`src/rtl/mem_arb.sv`:
```
// -----------------------------------------------------------------------------
// mem_arb -- arbiter/sequencer for the single-ported unified memory shared by
// the instruction-fetch port (IF stage) and the data port (MEM stage).
//
// One transaction at a time: IDLE picks a winner (data always beats IF) and
// registers the address/write data, ISSUE strobes mem_en for exactly one
// cycle, WAIT counts down the fixed read latency and captures mem_rdata, and
// RESP pulses the winner's ready for one cycle. Writes skip WAIT.
//
// Ports:
//   clk, rst                 rising-edge clock, asynchronous active-low reset
//   if_req/if_addr           fetch request (held until if_ready) and address
//   if_rdata/if_ready        fetched word and one-cycle completion pulse
//   d_re/d_we/d_addr/d_wdata data request (held until d_ready); both high = write
//   d_rdata/d_ready          read data and one-cycle completion pulse
//   mem_en/mem_we            memory strobe (one cycle per transaction) + write
//   mem_addr/mem_wdata       registered address / write data to the memory
//   mem_rdata                memory read data, valid LAT cycles after mem_en
//   stall_if/stall_pipe      combinational stalls while a port waits
//
// Parameters: LAT (read latency, 1..15), AW (address width).
//
// Optional feature (macro MEM_ARB_PERF_EN): adds if_wait_cnt[15:0] and
// d_wait_cnt[15:0], saturating counts of cycles spent with stall_if /
// stall_pipe asserted.
// -----------------------------------------------------------------------------
module mem_arb #(
  parameter int LAT = 2,
  parameter int AW  = 32
) (
  input  logic          clk,
  input  logic          rst,
  input  logic          if_req,
  input  logic [AW-1:0] if_addr,
  output logic [31:0]   if_rdata,
  output logic          if_ready,
  input  logic          d_re,
  input  logic          d_we,
  input  logic [AW-1:0] d_addr,
  input  logic [31:0]   d_wdata,
  output logic [31:0]   d_rdata,
  output logic          d_ready,
  output logic          mem_en,
  output logic          mem_we,
  output logic [AW-1:0] mem_addr,
  output logic [31:0]   mem_wdata,
  input  logic [31:0]   mem_rdata,
  output logic          stall_if,
  output logic          stall_pipe
`ifdef MEM_ARB_PERF_EN
  ,
  output logic [15:0]   if_wait_cnt,
  output logic [15:0]   d_wait_cnt
`endif
);

  localparam logic [1:0] S_IDLE  = 2'd0;
  localparam logic [1:0] S_ISSUE = 2'd1;
  localparam logic [1:0] S_WAIT  = 2'd2;
  localparam logic [1:0] S_RESP  = 2'd3;

  // LAT is limited to 1..15, so a 4-bit down-counter covers it.
  localparam logic [3:0] LAT_CNT = 4'(LAT);

  logic [1:0] state;
  logic       owner_d;   // 1: data port owns the transaction, 0: IF port
  logic [3:0] lat_cnt;
  logic       d_pend;

  assign d_pend = d_re | d_we;

  // Strobes and pulses decode straight from the state register, so they are
  // glitch-free and fall to 0 the instant reset asserts.
  assign mem_en   = (state == S_ISSUE);
  assign if_ready = (state == S_RESP) & ~owner_d;
  assign d_ready  = (state == S_RESP) &  owner_d;

  assign stall_if   = if_req & ~if_ready;
  assign stall_pipe = d_pend & ~d_ready;

  // NOTE: sequential state uses non-blocking (<=) assignments only, so every
  // flop samples the pre-edge value of its inputs regardless of block order.
  always_ff @(posedge clk or negedge rst) begin
    if (!rst) begin
      state     <= S_IDLE;
      owner_d   <= 1'b0;
      lat_cnt   <= '0;
      mem_we    <= 1'b0;
      mem_addr  <= '0;
      mem_wdata <= '0;
      if_rdata  <= '0;
      d_rdata   <= '0;
    end else begin
      case (state)
        S_IDLE: begin
          // Data wins any simultaneous request; IF only goes when the data
          // port is quiet.
          if (d_pend) begin
            owner_d   <= 1'b1;
            mem_addr  <= d_addr;
            mem_we    <= d_we;
            mem_wdata <= d_wdata;
            state     <= S_ISSUE;
          end else if (if_req) begin
            owner_d  <= 1'b0;
            mem_addr <= if_addr;
            mem_we   <= 1'b0;
            state    <= S_ISSUE;
          end
        end
        S_ISSUE: begin
          if (mem_we) begin
            state <= S_RESP;
          end else begin
            lat_cnt <= LAT_CNT;
            state   <= S_WAIT;
          end
        end
        S_WAIT: begin
          lat_cnt <= lat_cnt - 4'd1;
          // Counter value 1 marks the cycle LAT after mem_en, when the
          // memory presents its data.
          if (lat_cnt == 4'd1) begin
            if (owner_d) d_rdata  <= mem_rdata;
            else         if_rdata <= mem_rdata;
            state <= S_RESP;
          end
        end
        S_RESP: begin
          // Requests are not sampled here: a request still held during its
          // own ready cycle must not be issued a second time.
          state <= S_IDLE;
        end
        default: state <= S_IDLE;
      endcase
    end
  end

`ifdef MEM_ARB_PERF_EN
  always_ff @(posedge clk or negedge rst) begin
    if (!rst) begin
      if_wait_cnt <= '0;
      d_wait_cnt  <= '0;
    end else begin
      if (stall_if && (if_wait_cnt != 16'hFFFF))
        if_wait_cnt <= if_wait_cnt + 16'd1;
      if (stall_pipe && (d_wait_cnt != 16'hFFFF))
        d_wait_cnt <= d_wait_cnt + 16'd1;
    end
  end
`endif

endmodule

```
`config.mk`:
```
export PLATFORM = asap7
export DESIGN_NAME = mem_arb
export DESIGN_NICKNAME = d
export VERILOG_FILES = /design/src/rtl/mem_arb.sv
export SDC_FILE = /design/constraint.sdc
export NUM_CORES = 1
export LEC_CHECK = 0
export ABC_AREA = 1
export BUFFER_PORTS_ARGS = -buffer_cell BUFx2_ASAP7_75t_R
export CAP_MARGIN = 25
export CORE_ASPECT_RATIO = 1.4
export CORE_UTILIZATION = 40
export CORNER = BC
export CTS_BUF_LIST = BUFx8_ASAP7_75t_R BUFx16f_ASAP7_75t_R
export CTS_CLUSTER_DIAMETER = 8
export DETAILED_ROUTE_END_ITERATION = 10
export PLACE_DENSITY = 0.75
export SYNTH_ARGS = -nofsm -noshare
export SYNTH_HDL_FRONTEND = slang
export SYNTH_SLANG_ARGS = --single-unit
```
`constraint.sdc`:
```
# times in ps, capacitances in fF
create_clock -name clk -period 220 [get_ports clk]
set_input_delay 22 -clock clk [delete_from_list [all_inputs] [get_ports clk]]
set_output_delay 22 -clock clk [all_outputs]
set_load 0.5 [all_outputs]
```
`asap7_excerpts/config.mk`:
```
# Excerpt of asap7/config.mk
# A value set with ?= is a default, which the design's own settings replace.
export DONT_USE_CELLS          = *x1p*_ASAP7* *xp*_ASAP7*
export DONT_USE_CELLS          += SDF* ICG*
export PLACE_DENSITY ?= 0.60
export MIN_ROUTING_LAYER       ?= M2
export MIN_CLK_ROUTING_LAYER   ?= M4
export MAX_ROUTING_LAYER       ?= M7
```
`asap7_excerpts/tech.lef`:
```
# Excerpt of asap7/lef/asap7_tech_1x_201209.lef
LAYER M1
  TYPE ROUTING ;
  DIRECTION VERTICAL ;
  PITCH 0.036 ;
  WIDTH 0.018 ;
END M1
LAYER M2
  TYPE ROUTING ;
  DIRECTION HORIZONTAL ;
  WIDTH 0.018 ;
  PITCH 0.045 0.036 ;
END M2
LAYER M3
  TYPE ROUTING ;
  DIRECTION VERTICAL ;
  PITCH 0.036 ;
  WIDTH 0.018 ;
END M3
LAYER M4
  TYPE ROUTING ;
  DIRECTION HORIZONTAL ;
  PITCH 0.048 ;
  WIDTH 0.024 ;
END M4
LAYER M5
  TYPE ROUTING ;
  DIRECTION VERTICAL ;
  PITCH 0.048 ;
  WIDTH 0.024 ;
END M5
LAYER M6
  TYPE ROUTING ;
  DIRECTION HORIZONTAL ;
  PITCH 0.064 ;
  WIDTH 0.032 ;
END M6
LAYER M7
  TYPE ROUTING ;
  DIRECTION VERTICAL ;
  PITCH 0.064 ;
  WIDTH 0.032 ;
  TYPE ROUTING ;
  DIRECTION VERTICAL ;
END M7
# Excerpt of asap7/lef/asap7sc7p5t_28_R_1x_220121a.lef
SITE asap7sc7p5t
  CLASS CORE ;
  SIZE 0.054 BY 0.270 ;
END asap7sc7p5t
```
`asap7_excerpts/setRC.tcl`:
```
# Excerpt of asap7/setRC.tcl
# Resistance in kohm and capacitance in fF, per um of wire. Final timing uses extracted values instead.
set_layer_rc -layer M2 -resistance 4.62311E-02 -capacitance 1.84542E-01
set_layer_rc -layer M3 -resistance 3.63251E-02 -capacitance 1.53955E-01
set_layer_rc -layer M4 -resistance 2.03083E-02 -capacitance 1.89434E-01
set_layer_rc -layer M5 -resistance 1.93005E-02 -capacitance 1.71593E-01
set_layer_rc -layer M6 -resistance 1.18619E-02 -capacitance 1.76146E-01
set_layer_rc -layer M7 -resistance 1.25311E-02 -capacitance 1.47030E-01
set_wire_rc -signal -resistance 3.23151E-02 -capacitance 1.73323E-01
set_wire_rc -clock -resistance 5.13971E-02 -capacitance 1.44549E-01
```
`asap7_excerpts/cells.lib`:
```
/* Excerpt of the cell library that the flow read, with its values unchanged. Cells: for some kinds
   of gate, the type with the most total area after synthesis of the first run. It also covers part
   of the worst setup path after synthesis of the first run. Delay tables are given for some arcs of
   that path, cut to the rows and columns near its slews and loads. Units and nominal conditions,
   the same in each file, are given once. Other cells, attributes and tables are omitted. */
/* asap7/lib/NLDM/asap7sc7p5t_AO_RVT_FF_nldm_211120.lib.gz */
library (asap7sc7p5t_AO_RVT_FF_nldm_211120) {
  delay_model : table_lookup;
  capacitive_load_unit (1,ff);
  leakage_power_unit : "1pW";
  time_unit : "1ps";
  voltage_unit : "1V";
  nom_temperature : 0;
  nom_voltage : 0.77;
  operating_conditions (PVT_0P77V_0C) {
    process : 1;
    temperature : 0;
    voltage : 0.77;
  }
  cell (AO21x1_ASAP7_75t_R) {
    area : 0.08748;
    leakage_power () {
      value : 82.0151;
    }
    pin (Y) {
      direction : output;
      function : "(A1 * A2) + (B)";
    }
    pin (A1) {
      direction : input;
      capacitance : 0.620008;
      rise_capacitance : 0.620008;
      fall_capacitance : 0.611597;
    }
    pin (A2) {
      direction : input;
      capacitance : 0.634173;
      rise_capacitance : 0.634173;
      fall_capacitance : 0.634001;
    }
    pin (B) {
      direction : input;
      capacitance : 0.634463;
      rise_capacitance : 0.626818;
      fall_capacitance : 0.634463;
    }
  }
}
/* asap7/lib/NLDM/asap7sc7p5t_INVBUF_RVT_FF_nldm_220122.lib.gz */
library (asap7sc7p5t_INVBUF_RVT_FF_nldm_211120) {
  lu_table_template (delay_template_7x7_x1) {
    variable_1 : input_net_transition;
    variable_2 : total_output_net_capacitance;
  }
  cell (BUFx6f_ASAP7_75t_R) {
    area : 0.1458;
    pin (Y) {
      direction : output;
      function : "A";
      timing () {
        related_pin : "A";
        timing_sense : positive_unate;
        timing_type : combinational;
        cell_rise (delay_template_7x7_x1) {
          index_1 ("40, 80");
          index_2 ("5.76, 11.52, 23.04");
          values ( \
            "20.5212, 23.5191, 28.9429", \
            "25.1298, 28.2278, 33.6601" \
          );
        }
      }
    }
    pin (A) {
      direction : input;
      capacitance : 1.33316;
      rise_capacitance : 1.33316;
      fall_capacitance : 1.32962;
    }
  }
  cell (INVx1_ASAP7_75t_R) {
    area : 0.04374;
    leakage_power () {
      value : 32.6162;
    }
    pin (Y) {
      direction : output;
      function : "!A";
    }
    pin (A) {
      direction : input;
      capacitance : 0.683716;
      rise_capacitance : 0.683678;
      fall_capacitance : 0.683716;
    }
  }
  cell (INVx2_ASAP7_75t_R) {
    area : 0.05832;
    pin (Y) {
      direction : output;
      function : "!A";
      timing () {
        related_pin : "A";
        timing_sense : negative_unate;
        timing_type : combinational;
        cell_fall (delay_template_7x7_x1) {
          index_1 ("10, 20, 40");
          index_2 ("1.44, 2.88");
          values ( \
            "5.5889, 7.70026", \
            "7.02784, 9.84565", \
            "8.81972, 12.6278" \
          );
        }
      }
    }
    pin (A) {
      direction : input;
      capacitance : 1.32045;
      rise_capacitance : 1.31949;
      fall_capacitance : 1.32045;
    }
  }
}
/* asap7/lib/NLDM/asap7sc7p5t_OA_RVT_FF_nldm_211120.lib.gz */
library (asap7sc7p5t_OA_RVT_FF_nldm_211120) {
  lu_table_template (delay_template_7x7_x1) {
    variable_1 : input_net_transition;
    variable_2 : total_output_net_capacitance;
  }
  cell (OAI21x1_ASAP7_75t_R) {
    area : 0.11664;
    leakage_power () {
      value : 91.5746;
    }
    pin (Y) {
      direction : output;
      function : "(!A1 * !A2) + (!B)";
      timing () {
        related_pin : "A2";
        timing_sense : negative_unate;
        timing_type : combinational;
        cell_fall (delay_template_7x7_x1) {
          index_1 ("5, 10, 20");
          index_2 ("0.72, 1.44");
          values ( \
            "6.1407, 7.62529", \
            "7.03989, 8.62288", \
            "8.36556, 10.1542" \
          );
        }
      }
    }
    pin (A1) {
      direction : input;
      capacitance : 1.23921;
      rise_capacitance : 1.23921;
      fall_capacitance : 1.22492;
    }
    pin (A2) {
      direction : input;
      capacitance : 1.07892;
      rise_capacitance : 1.07761;
      fall_capacitance : 1.07892;
    }
    pin (B) {
      direction : input;
      capacitance : 1.37889;
      rise_capacitance : 1.37827;
      fall_capacitance : 1.37889;
    }
  }
}
/* asap7/lib/NLDM/asap7sc7p5t_SIMPLE_RVT_FF_nldm_211120.lib.gz */
library (asap7sc7p5t_SIMPLE_RVT_FF_nldm_250407) {
  lu_table_template (delay_template_7x7) {
    variable_1 : input_net_transition;
    variable_2 : total_output_net_capacitance;
  }
  cell (NAND2x1_ASAP7_75t_R) {
    area : 0.08748;
    pin (Y) {
      direction : output;
      function : "(!A) + (!B)";
      timing () {
        related_pin : "B";
        timing_sense : negative_unate;
        timing_type : combinational;
        cell_rise (delay_template_7x7) {
          index_1 ("10, 20");
          index_2 ("1.44, 2.88, 5.76");
          values ( \
            "9.91639, 13.8902, 21.6295", \
            "12.84, 17.2648, 25.0184" \
          );
        }
      }
    }
    pin (A) {
      direction : input;
      capacitance : 1.07898;
      rise_capacitance : 1.07898;
      fall_capacitance : 1.04531;
    }
    pin (B) {
      direction : input;
      capacitance : 1.08055;
      rise_capacitance : 1.07894;
      fall_capacitance : 1.08055;
    }
  }
  cell (NAND3x1_ASAP7_75t_R) {
    area : 0.16038;
    cell_leakage_power : 109.163;
    leakage_power () {
      value : 109.163;
    }
    pin (Y) {
      direction : output;
      function : "(!A) + (!B) + (!C)";
    }
    pin (A) {
      direction : input;
      capacitance : 1.42068;
      rise_capacitance : 1.41627;
      fall_capacitance : 1.42068;
    }
    pin (B) {
      direction : input;
      capacitance : 1.38196;
      rise_capacitance : 1.38196;
      fall_capacitance : 1.33708;
    }
    pin (C) {
      direction : input;
      capacitance : 1.33341;
      rise_capacitance : 1.33341;
      fall_capacitance : 1.28371;
    }
  }
  cell (NOR2x1_ASAP7_75t_R) {
    area : 0.08748;
    pin (Y) {
      direction : output;
      function : "(!A * !B)";
      timing () {
        related_pin : "B";
        timing_sense : negative_unate;
        timing_type : combinational;
        cell_fall (delay_template_7x7) {
          index_1 ("10, 20, 40");
          index_2 ("0.72, 1.44, 2.88");
          values ( \
            "7.09374, 9.07232, 12.5792", \
            "8.81029, 11.4265, 15.6103", \
            "11.1162, 14.5169, 20.0074" \
          );
        }
      }
    }
    pin (A) {
      direction : input;
      capacitance : 1.08944;
      rise_capacitance : 1.05275;
      fall_capacitance : 1.08944;
    }
    pin (B) {
      direction : input;
      capacitance : 1.10419;
      rise_capacitance : 1.10419;
      fall_capacitance : 1.10223;
    }
  }
}
/* asap7/lib/NLDM/asap7sc7p5t_SEQ_RVT_FF_nldm_220123.lib */
library (asap7sc7p5t_SEQ_RVT_FF_nldm_220123) {
  lu_table_template (delay_template_7x7) {
    variable_1 : input_net_transition;
    variable_2 : total_output_net_capacitance;
  }
  cell (DFFASRHQNx1_ASAP7_75t_R) {
    area : 0.37908;
    leakage_power () {
      value : 190.671;
    }
    pin (QN) {
      direction : output;
      function : "IQN";
      timing () {
        related_pin : "CLK";
        timing_sense : non_unate;
        timing_type : rising_edge;
        cell_rise (delay_template_7x7) {
          index_1 ("5, 10, 20");
          index_2 ("1.44, 2.88, 5.76, 11.52");
          values ( \
            "40.4758, 46.3054, 55.9834, 72.4464", \
            "42.001, 47.8334, 57.5094, 74.0094", \
            "44.7092, 50.5411, 60.2201, 76.7139" \
          );
        }
      }
    }
    pin (CLK) {
      direction : input;
      capacitance : 0.503152;
      rise_capacitance : 0.503152;
      fall_capacitance : 0.502958;
    }
    pin (D) {
      direction : input;
      capacitance : 0.623429;
      rise_capacitance : 0.623429;
      fall_capacitance : 0.620511;
    }
    pin (RESETN) {
      direction : input;
      capacitance : 0.802909;
      rise_capacitance : 0.802909;
      fall_capacitance : 0.800303;
    }
    pin (SETN) {
      direction : input;
      capacitance : 1.16446;
      rise_capacitance : 1.16211;
      fall_capacitance : 1.16446;
    }
    ff (IQN,IQNN) {
      clear : "!SETN";
      clocked_on : "CLK";
      next_state : "!D";
      preset : "!RESETN";
    }
  }
}
```
**Word level (Yosys, flattened, before mapping)**

Cells that the tools add are included.
Widths: inputs -> output; s select.

- Register bits after elaboration: 136
- Bits of input ports: 133
- Output and inout bits: 134
- Logic and storage cells: 45

- Add/subtract/negate cells: 1
- Eq/ne operators: 7
- Multiplexer cells: 12
- Bitwise logic cells: 8
- Reductions and logical operators: 9

Operators by type and width:

| kind | count |
|---|---|
| $mux 32 | 2 |
| $pmux 2 s4 | 1 |
| $pmux 4 s2 | 1 |
| $reduce_and 2->1 | 4 |
| $mux 2 | 3 |
| $reduce_and 3->1 | 2 |
| $and 1x1->1 | 4 |
| $eq 2x2->1 const B | 2 |
| $eq 4x1->1 const B | 1 |
| $mux 1 | 4 |
| $mux 4 | 1 |
| $ne 2x2->1 const B | 2 |
| $reduce_bool 2->1 | 2 |
| $sub 4x1->4 const B | 1 |
| $ne 3x3->1 const B | 1 |
| $not 1->1 | 3 |
| $eq 2x1->1 const B | 1 |
| $logic_not 2->1 | 1 |
| $or 1x1->1 | 1 |

**Logic depth before layout (Yosys ltp)**

Gate-level depths: netlist of the first run.

- Depth after elaboration: 4
- Mapped depth: 7
- Gate-level depth less buffers: 6

**Least setup slack after synthesis of the first run**

Ideal clock, no wire load.

- Path kind: reg-to-reg
- From: register lat_cnt[0]
- To: register if_rdata[27]
- Library setup time: 15.0 ps
- Arrival: 161.4 ps
- Required time: 205.0 ps
- Path slack: 43.6 ps
- Stages on the path, launching flop included: 8
- Buffers on the path: 1
- Period minus slack after synthesis: 176.4 ps
- Path through: DFFASRHQNx1 -> INVx2 -> NAND2x1 -> NOR2x1 -> NAND2x2 -> BUFx6f -> OAI21x1 -> NAND2x1

- Word-level cells in the longest chain between the ends: 2

Ends and longest elaborated chain:

| item | RTL line | RTL |
|---|---|---|
| start: declaration | 67 | `logic [3:0] lat_cnt;` |
| start signal: assignment | 120 | `lat_cnt <= lat_cnt - 4'd1;` |
| $eq 4x1->1 | 123 | `if (lat_cnt == 4'd1) begin` |
| $reduce_and 3->1 (no line) | - |  |
| end signal: assignment | 125 | `else if_rdata <= mem_rdata;` |
| end: declaration | 35 | `output logic [31:0] if_rdata,` |

No other way between the ends.
A chain may end at the register's enable or synchronous reset.

**Worst setup path in the final report of the first run**

- From: register state[0]
- To: register mem_wdata[2]

- Word-level cells in the longest chain between the ends: 2

Ends and longest elaborated chain:

| item | RTL line | RTL |
|---|---|---|
| start: declaration | 65 | `logic [1:0] state;` |
| start signal: assignment | 85 | `state <= S_IDLE;` |
| start signal: assignment | 103 | `state <= S_ISSUE;` |
| start signal: assignment | 108 | `state <= S_ISSUE;` |
| $logic_not 2->1 | 94 | `case (state)` |
| $reduce_and 2->1 (no line) | - |  |
| end signal: assignment | 102 | `mem_wdata <= d_wdata;` |
| end: declaration | 46 | `output logic [31:0] mem_wdata,` |

No other way between the ends.

**The excerpt's cells in the synthesized netlist of the first run**

Instances and area:

| cell | count | area of all instances (µm²) |
|---|---|---|
| DFFASRHQNx1 | 136 | 51.555 |
| OAI21x1 | 131 | 15.280 |
| NAND3x1 | 64 | 10.264 |
| NAND2x1 | 102 | 8.923 |
| AO21x1 | 68 | 5.949 |
| INVx1 | 135 | 5.905 |
| NOR2x1 | 44 | 3.849 |
| BUFx6f | 7 | 1.021 |
| INVx2 | 2 | 0.117 |
| other types (14) | 61 | 6.313 |
| total | 750 | 109.175 |

**Cell delays on the worst setup path before layout of the first run**

Ideal clock, no wire load.

- Path kind: reg-to-reg
- Launch clock arrival: 0.0 ps

Arcs:

| cell | arc | transitions | input slew (ps) | load (fF) | arc delay (ps) | output arrival (ps) |
|---|---|---|---|---|---|---|
| DFFASRHQNx1 | CLK -> QN | rise -> rise | 0.0 | 3.17 | 45.8 | 45.8 |
| INVx2 | A -> Y | rise -> fall | 29.1 | 2.80 | 10.9 | 56.7 |
| NAND2x1 | B -> Y | fall -> rise | 13.4 | 3.84 | 17.6 | 74.3 |
| NOR2x1 | B -> Y | rise -> fall | 31.0 | 2.84 | 17.9 | 92.2 |
| NAND2x2 | B -> Y | fall -> rise | 22.7 | 12.31 | 27.2 | 119.4 |
| BUFx6f | A -> Y | rise -> rise | 42.7 | 10.78 | 23.4 | 142.9 |
| OAI21x1 | A2 -> Y | rise -> fall | 15.0 | 1.05 | 8.5 | 151.3 |
| NAND2x1 | A -> Y | fall -> rise | 13.3 | 0.62 | 10.1 | 161.4 |

- Arrival: 161.4 ps
- Required time: 205.0 ps
- Path slack: 43.6 ps

==> results of run 1 <==
-- logic make-up after synthesis --
| kind of cell | Yosys count | share of synthesized area, % |
|---|---|---|
| AO/OA/AOI/OAI | 202 | 19.74 |
| flip-flops | 136 | 47.22 |
| AND/OR/NAND/NOR | 220 | 22.21 |
| buffers and inverters | 190 | 10.64 |
| other | 1 | 0.04006 |
| XOR/XNOR | 1 | 0.1469 |
-- per-layer routing --
layer	global-route usage [%]	up-vias	share of wire, %
M1	-	3593	-
M2	20.19	5079	32
M3	21.86	603	52
M4	4.285	158	11
M5	3.856	2	5.2
M6	0	2	0
M7	0	-	0
-- repair_timing --
action	4_1_cts	5_1_grt
setup buffers	0	1
hold endpoints to repair	158	31
hold buffers	263	32
setup endpoints to repair	0	8
resized for setup	0	0
-- final timing paths --
kind	start	endpoint	slack, ps
worst max register to register	state[0]	mem_wdata[2]	6
max in group asynchronous	rst	if_rdata[12]	170
worst min-delay path	mem_rdata[18]	if_rdata[18]	3
min in group asynchronous	rst	mem_addr[19]	6
worst max-delay path	state[0]	mem_wdata[2]	6
worst min register to register	lat_cnt[2]	lat_cnt[2]	42
-- power by group --
group	internal [mW]	total, mW	leakage (nW)	switching [mW]
registers	1.65	1.87	16.3	0.222
clock network	0.760	1.21	6.31	0.451
logic	1.40	3.04	59.5	1.63
total	3.82	6.12	82.1	2.30
-- flip-flops by register name (all words and copies together) (netlist names) --
signal / cells
lat_cnt: 4
mem_we: 1
state: 2
mem_wdata: 32
mem_addr: 32
if_rdata: 32
owner_d: 1
d_rdata: 32
-- tightest hold or removal path, cell delays in order --
cell	delay (ps)
BUFx2	10
BUFx2	12
BUFx2	15
NAND3x1	12
NAND2x1	6
-- Yosys cell counts, drive strengths merged --
library cell	instances	area share [%]
INV	138	5.6
DFFASRHQN	136	47
OAI21	131	14
NAND2	104	8.4
AO21	68	5.4
NAND3	64	9.4
BUF	52	5.1
NOR2	44	3.5
AND2	4	0.32
OA21	2	0.19
AND3	1	0.080
AOI21	1	0.11
NOR3	1	0.27
OR2	1	0.080
OR4	1	0.093
TIEHI	1	0.040
XOR2	1	0.15
-- stage by stage --
| step | power, mW | setup slack (ps) | TNS [ps] |
|---|---|---|---|
| final | 6.119 | 5.560 | 0 |
| after global routing | 6.342 | -0.1026 | -0.1026 |
| after CTS | 6.094 | 8.438 | 0 |
| after detailed placement | 4.487 | 13.17 | 0 |
| after global placement | 4.457 | 17.09 | 0 |
| after floorplan | 3.733 | 43.58 | 0 |
-- cell type report --
type | instances | share of cell area, %
flip-flops and latches | 136 | 31.20
multi-input cells | 423 | 27.86
repair buffers | 593 | 27.09
inverters | 138 | 3.706
tie cells | 136 | 3.600
clock buffers | 19 | 3.424
well taps | 144 | 2.541
clock inverters | 13 | 0.5736
==> impl_metrics.env, run 1 <==
export IMPL_crit_path_max_fanout=23
export IMPL_die_w_um=15.96
export IMPL_remaining_drc_errors=0
export IMPL_synth_seq_cells=136
export IMPL_status="finished, final reports clean"
export IMPL_fin_cells=1602
export IMPL_nets=1578
export IMPL_cts_sinks=136
export IMPL_routed_wl_m4_um=315
export IMPL_num_fill_cells=1258
export IMPL_cp_arrival_ps=257
export IMPL_ys_seq_area_share_pct=47.22
export IMPL_powerDensity_nw_per_um2=37040
export IMPL_grt_pass1_wl_um=4545
export IMPL_syn_to_final_growth_pct=51.34
export IMPL_crit_chain="NAND2x1, NOR2x2, BUFx3, NOR2x1, AO21x1, BUFx2"
export IMPL_dp_cells=1274
export IMPL_max_stage_delay_ps=59
export IMPL_slowest_stage="DFFASRHQNx1"
export IMPL_maxCapViolCount=0
export IMPL_synth_cell_types=23
export IMPL_start_util_pct=40.31
export IMPL_endpoint_kind="register"
export IMPL_cts_tree="built"
export IMPL_start_kind="register"
export IMPL_timing_critical_path_depth=6
export IMPL_clk_pin_slew_ps=10
export IMPL_grtUsageTotal_pct=10.26
export IMPL_cts_buffers=17
export IMPL_multi_input_area_um2=46.03
export IMPL_firstDrtPassIters=4
export IMPL_viasPerCell=5.891
export IMPL_r2r_worst_path_cells=6
export IMPL_holdPathStages=5
export IMPL_hpwl_um=1880
export IMPL_whs_ps=3.231
export IMPL_hold_class="in -> reg"
export IMPL_syn_inst=750
export IMPL_fin_skew_ps=7.135
export IMPL_timing_fmax_ghz=4.663
export IMPL_worst_pin_slew_ps=117.5
export IMPL_yosys_warnings=1
export IMPL_detail_route_antenna_nets=0
export IMPL_floorplan_rows=72
export IMPL_maxSlewHeadroom_pct=63.29
export IMPL_wl_m3_um=1478
export IMPL_fin_crit_sh_pct=97.47
export IMPL_setup_viol=0
export IMPL_wire_per_inst_um=1.780
export IMPL_syn_cell_area_um2=109.2
export IMPL_io_pins=267
export IMPL_die_y_um=21.55
export IMPL_drv_slew=0
export IMPL_placed_cell_area_um2=137.0
export IMPL_vias=9437
export IMPL_grt_start_max_net_pins=44
export IMPL_final_common_cell="BUFx2"
export IMPL_layout_drive_gt1_share_pct=44.03
export IMPL_core_area_um2=270.8
export IMPL_worstSetupPathType="reg -> reg"
export IMPL_antenna_cells=0
export IMPL_htreeDepth=4
export IMPL_crit_required_ps=262
export IMPL_p_leak_nw=82.07
export IMPL_clock_path_buffers=2
export IMPL_avgSynthCellArea_um2=0.1456
export IMPL_seqCellArea_um2=51.55
export IMPL_drt_iter0_drc=101
export IMPL_cts_root_buffer="BUFx8"
export IMPL_dieArea_um2=343.9
export IMPL_final_core_util_pct=61.00
export IMPL_ir_drop_uv=9503
export IMPL_critPathBufInv=2
export IMPL_final_hold_violation_count=0
export IMPL_grt_pass1_vias=9323
export IMPL_routed_wl_um=2851
export IMPL_crit_family="simple AND/OR/NAND/NOR gates"
export IMPL_most_common_layout_cells="BUFx2 (560), DFFASRHQNx1 (136), TIEHIx1 (136), INVx1 (134), OAI21x1 (131)"
export IMPL_period_needed_ps=214.4
export IMPL_port_buffers=266
export IMPL_fin_area_um2=165.2
export IMPL_gp_congestion=0.5586
export IMPL_overflow=0
export IMPL_wl_m2_um=909
export IMPL_insertion_delay_ps=61
Note: power is estimated with default switching activity, not from simulation.
==> run 2: changes to the inputs <==
ABC_AREA = unset   (was 1)
PLACE_DENSITY = 0.76   (was 0.75)
==> run 2 against run 1 <==
Critical path depth decreased by 1. Utilization decreased by 0.80 points. Synthesized area decreased by 10%. Largest cell class unchanged. Sequential cell count unchanged. Count of clock-buffer cells in the layout increased by 4. Sequential share of layout area increased by 4.2 points. Clock skew decreased by 3.3 ps. Combinational power decreased by 16%. Register-to-register slack improved by 7 ps. Routed wire length decreased by 8.0%.
==> impl_metrics.env, run 2 <==
export IMPL_gp_congestion=0.5614
export IMPL_dieArea_um2=312.4
export IMPL_slowest_stage="DFFASRHQNx1"
export IMPL_floorplan_rows=68
export IMPL_num_fill_cells=1153
export IMPL_layout_drive_gt1_share_pct=48.25
export IMPL_fin_tns_setup_ps=0
export IMPL_htreeDepth=4
export IMPL_clock_path_buffers=2
export IMPL_overflow=0
export IMPL_io_pins=267
export IMPL_setup_viol=0
export IMPL_multi_input_area_um2=34.92
export IMPL_synthSimpleGateAreaFrac_pct=11.56
export IMPL_synth_most_common_cell="DFFASRHQNx1"
export IMPL_worst_pin_slew_ps=104.4
export IMPL_cp_arrival_ps=190
export IMPL_yosys_warnings=1
export IMPL_fin_crit_sh_pct=96.27
export IMPL_max_stage_delay_ps=42
export IMPL_status="finished, final reports clean"
export IMPL_maxCapViolCount=0
export IMPL_p_leak_nw=68.55
export IMPL_async_flop_share_pct=100.0
export IMPL_grt_start_max_net_pins=48
export IMPL_critPathBufInv=3
export IMPL_cts_buffers=17
export IMPL_remaining_drc_errors=0
export IMPL_nets=1407
export IMPL_maxSlewHeadroom_pct=67.38
export IMPL_crit_family="buffers and inverters"
export IMPL_synth_area_leaders="DFFASRHQNx1 (53%), AO21x1 (10%), OA21x2 (7.0%), INVx1 (6.0%), AOI21x1 (3.9%)"
export IMPL_period_needed_ps=211.8
export IMPL_crit_chain="BUFx3, INVx2, AND3x1, NOR2x1, BUFx2"
export IMPL_die_y_um=20.52
export IMPL_report_power_total_mw=5.644
export IMPL_final_common_cell="BUFx2"
export IMPL_fin_skew_ps=3.831
export IMPL_crit_path_max_fanout=11
export IMPL_grt_pass1_vias=8518
export IMPL_cts_sinks=136
export IMPL_most_common_layout_cells="BUFx2 (467), INVx1 (136), DFFASRHQNx1 (136), TIEHIx1 (136), AO21x1 (112)"
export IMPL_rsz0062_at_grt="no"
export IMPL_antenna_cells=0
export IMPL_hold_class="in -> reg"
export IMPL_port_buffers=266
export IMPL_routed_wl_m4_um=279
export IMPL_start_kind="register"
export IMPL_start_util_pct=40.50
export IMPL_synthAdderAreaFrac_pct=0
export IMPL_yosysTopAreaCell="DFFASRHQNx1"
export IMPL_grtUsageTotal_pct=10.40
export IMPL_wl_m3_um=1377
export IMPL_final_hold_violation_count=0
export IMPL_endpoint_kind="output port"
export IMPL_viasPerCell=6.053
export IMPL_routed_wl_um=2622
export IMPL_syn_to_final_growth_pct=48.67
export IMPL_insertion_delay_ps=58
export IMPL_syn_cell_area_um2=97.96
export IMPL_synth_cell_types=29
export IMPL_powerDensity_nw_per_um2=38750
export IMPL_cts_root_buffer="BUFx8"
export IMPL_wire_per_inst_um=1.843
export IMPL_avgSynthCellArea_um2=0.1434
export IMPL_vias=8613
export IMPL_ir_drop_uv=10010
export IMPL_ys_seq_area_share_pct=52.63
export IMPL_cts_tree="built"
export IMPL_yosysTopAreaCellShare_pct=52.63
export IMPL_synth_compound_area_share_pct=23.92
export IMPL_crit_required_ps=198
export IMPL_drt_iter0_drc=215
export IMPL_seqCellArea_um2=51.55
export IMPL_hpwl_um=1763
export IMPL_wl_m2_um=806
export IMPL_core_area_um2=241.9
export IMPL_synth_comb_area_leader="compound AO/OA/AOI/OAI gates"
export IMPL_ys_top_cells_by_count="DFFASRHQNx1 (136), INVx1 (135), AO21x1 (112)"
export IMPL_clk_pin_slew_ps=10
export IMPL_place_ws_ps=28.91
export IMPL_synth_seq_cells=136
export IMPL_grt_pass1_wl_um=4123
export IMPL_synth_xor_area_share_pct=0.1637
export IMPL_timing_fmax_ghz=4.721
export IMPL_fin_ws_ps=8.197
export IMPL_syn_inst=683
export IMPL_worstSetupPathType="reg -> out"
export IMPL_drv_slew=0
export IMPL_firstDrtPassIters=4
export IMPL_ys_flop_type="DFFASRHQNx1"
export IMPL_detail_route_antenna_nets=0
export IMPL_die_w_um=15.23
==> run 2: per-layer routing <==
metal / up-vias / track usage, % / part of all wire (%)
M3: 642 / 23.24 / 53
M1: 3272 / - / -
M5: 0 / 4.091 / 6.1
M2: 4529 / 19.06 / 31
M6: 0 / 0 / 0
M4: 170 / 4.228 / 11
M7: - / 0 / 0
==> run 2: per-stage QoR <==
step                      cells  util (%)  hold WS, ps  cell area [um2]
final                      1423     60.20        1.996            145.6
after global routing       1423     60.20      0.06835            145.6
after CTS                  1423     60.20      0.04555            145.6
after detailed placement   1188     51.21        26.19            123.9
after global placement     1188     51.21        26.29            123.9
after floorplan             818         -        5.097            103.9
==> run 2: cell families after synthesis <==
group                     Yosys count
AOI/OAI and AO/OA                 239
buffers and inverters             188
DFF                               136
and+or+nand+nor                   118
xor gates and xnor gates            1
other                               1
==> run 2: layout make-up <==
class,instances,share of cell area [%]
multi-input combinational,358,23.98
timing repair buffer,490,25.00
clock inverter,9,0.3904
clock buffer,23,4.365
inverter,135,4.064
tie,136,4.084
sequential,136,35.40
tap,136,2.723
==> run 2: worst min-delay path: cells and delay by family <==
family / cells / cell delay [ps]
AO/OA/AOI/OAI: 1 / 15
buffers and inverters: 3 / 36
==> run 2: power breakdown <==
group	switching, mW	internal [mW]
sequential	0.278	1.57
clock	0.421	0.828
combinational	1.18	1.37
==> run 2: timing repair <==
item                       4_1_cts  5_1_grt
setup buffers                    1        0
hold endpoints to repair       264        0
resized for setup                1        0
setup endpoints to repair        2        0
hold buffers                   202        0
==> run 2: worst paths after layout <==
| path | startpoint | end | slack (ps) | cells after the start |
|---|---|---|---|---|
| min | mem_rdata[12] | d_rdata[12] | 2 | 4 |
| max | state[0] | stall_if | 8 | 5 |
| max in group asynchronous | rst | mem_addr[16] | 158 | 5 |
| max reg2reg | lat_cnt[0] | d_rdata[6] | 12 | 5 |
| min reg2reg | if_rdata[0] | if_rdata[0] | 48 | 2 |
| min in group asynchronous | rst | if_rdata[28] | 3 | 4 |
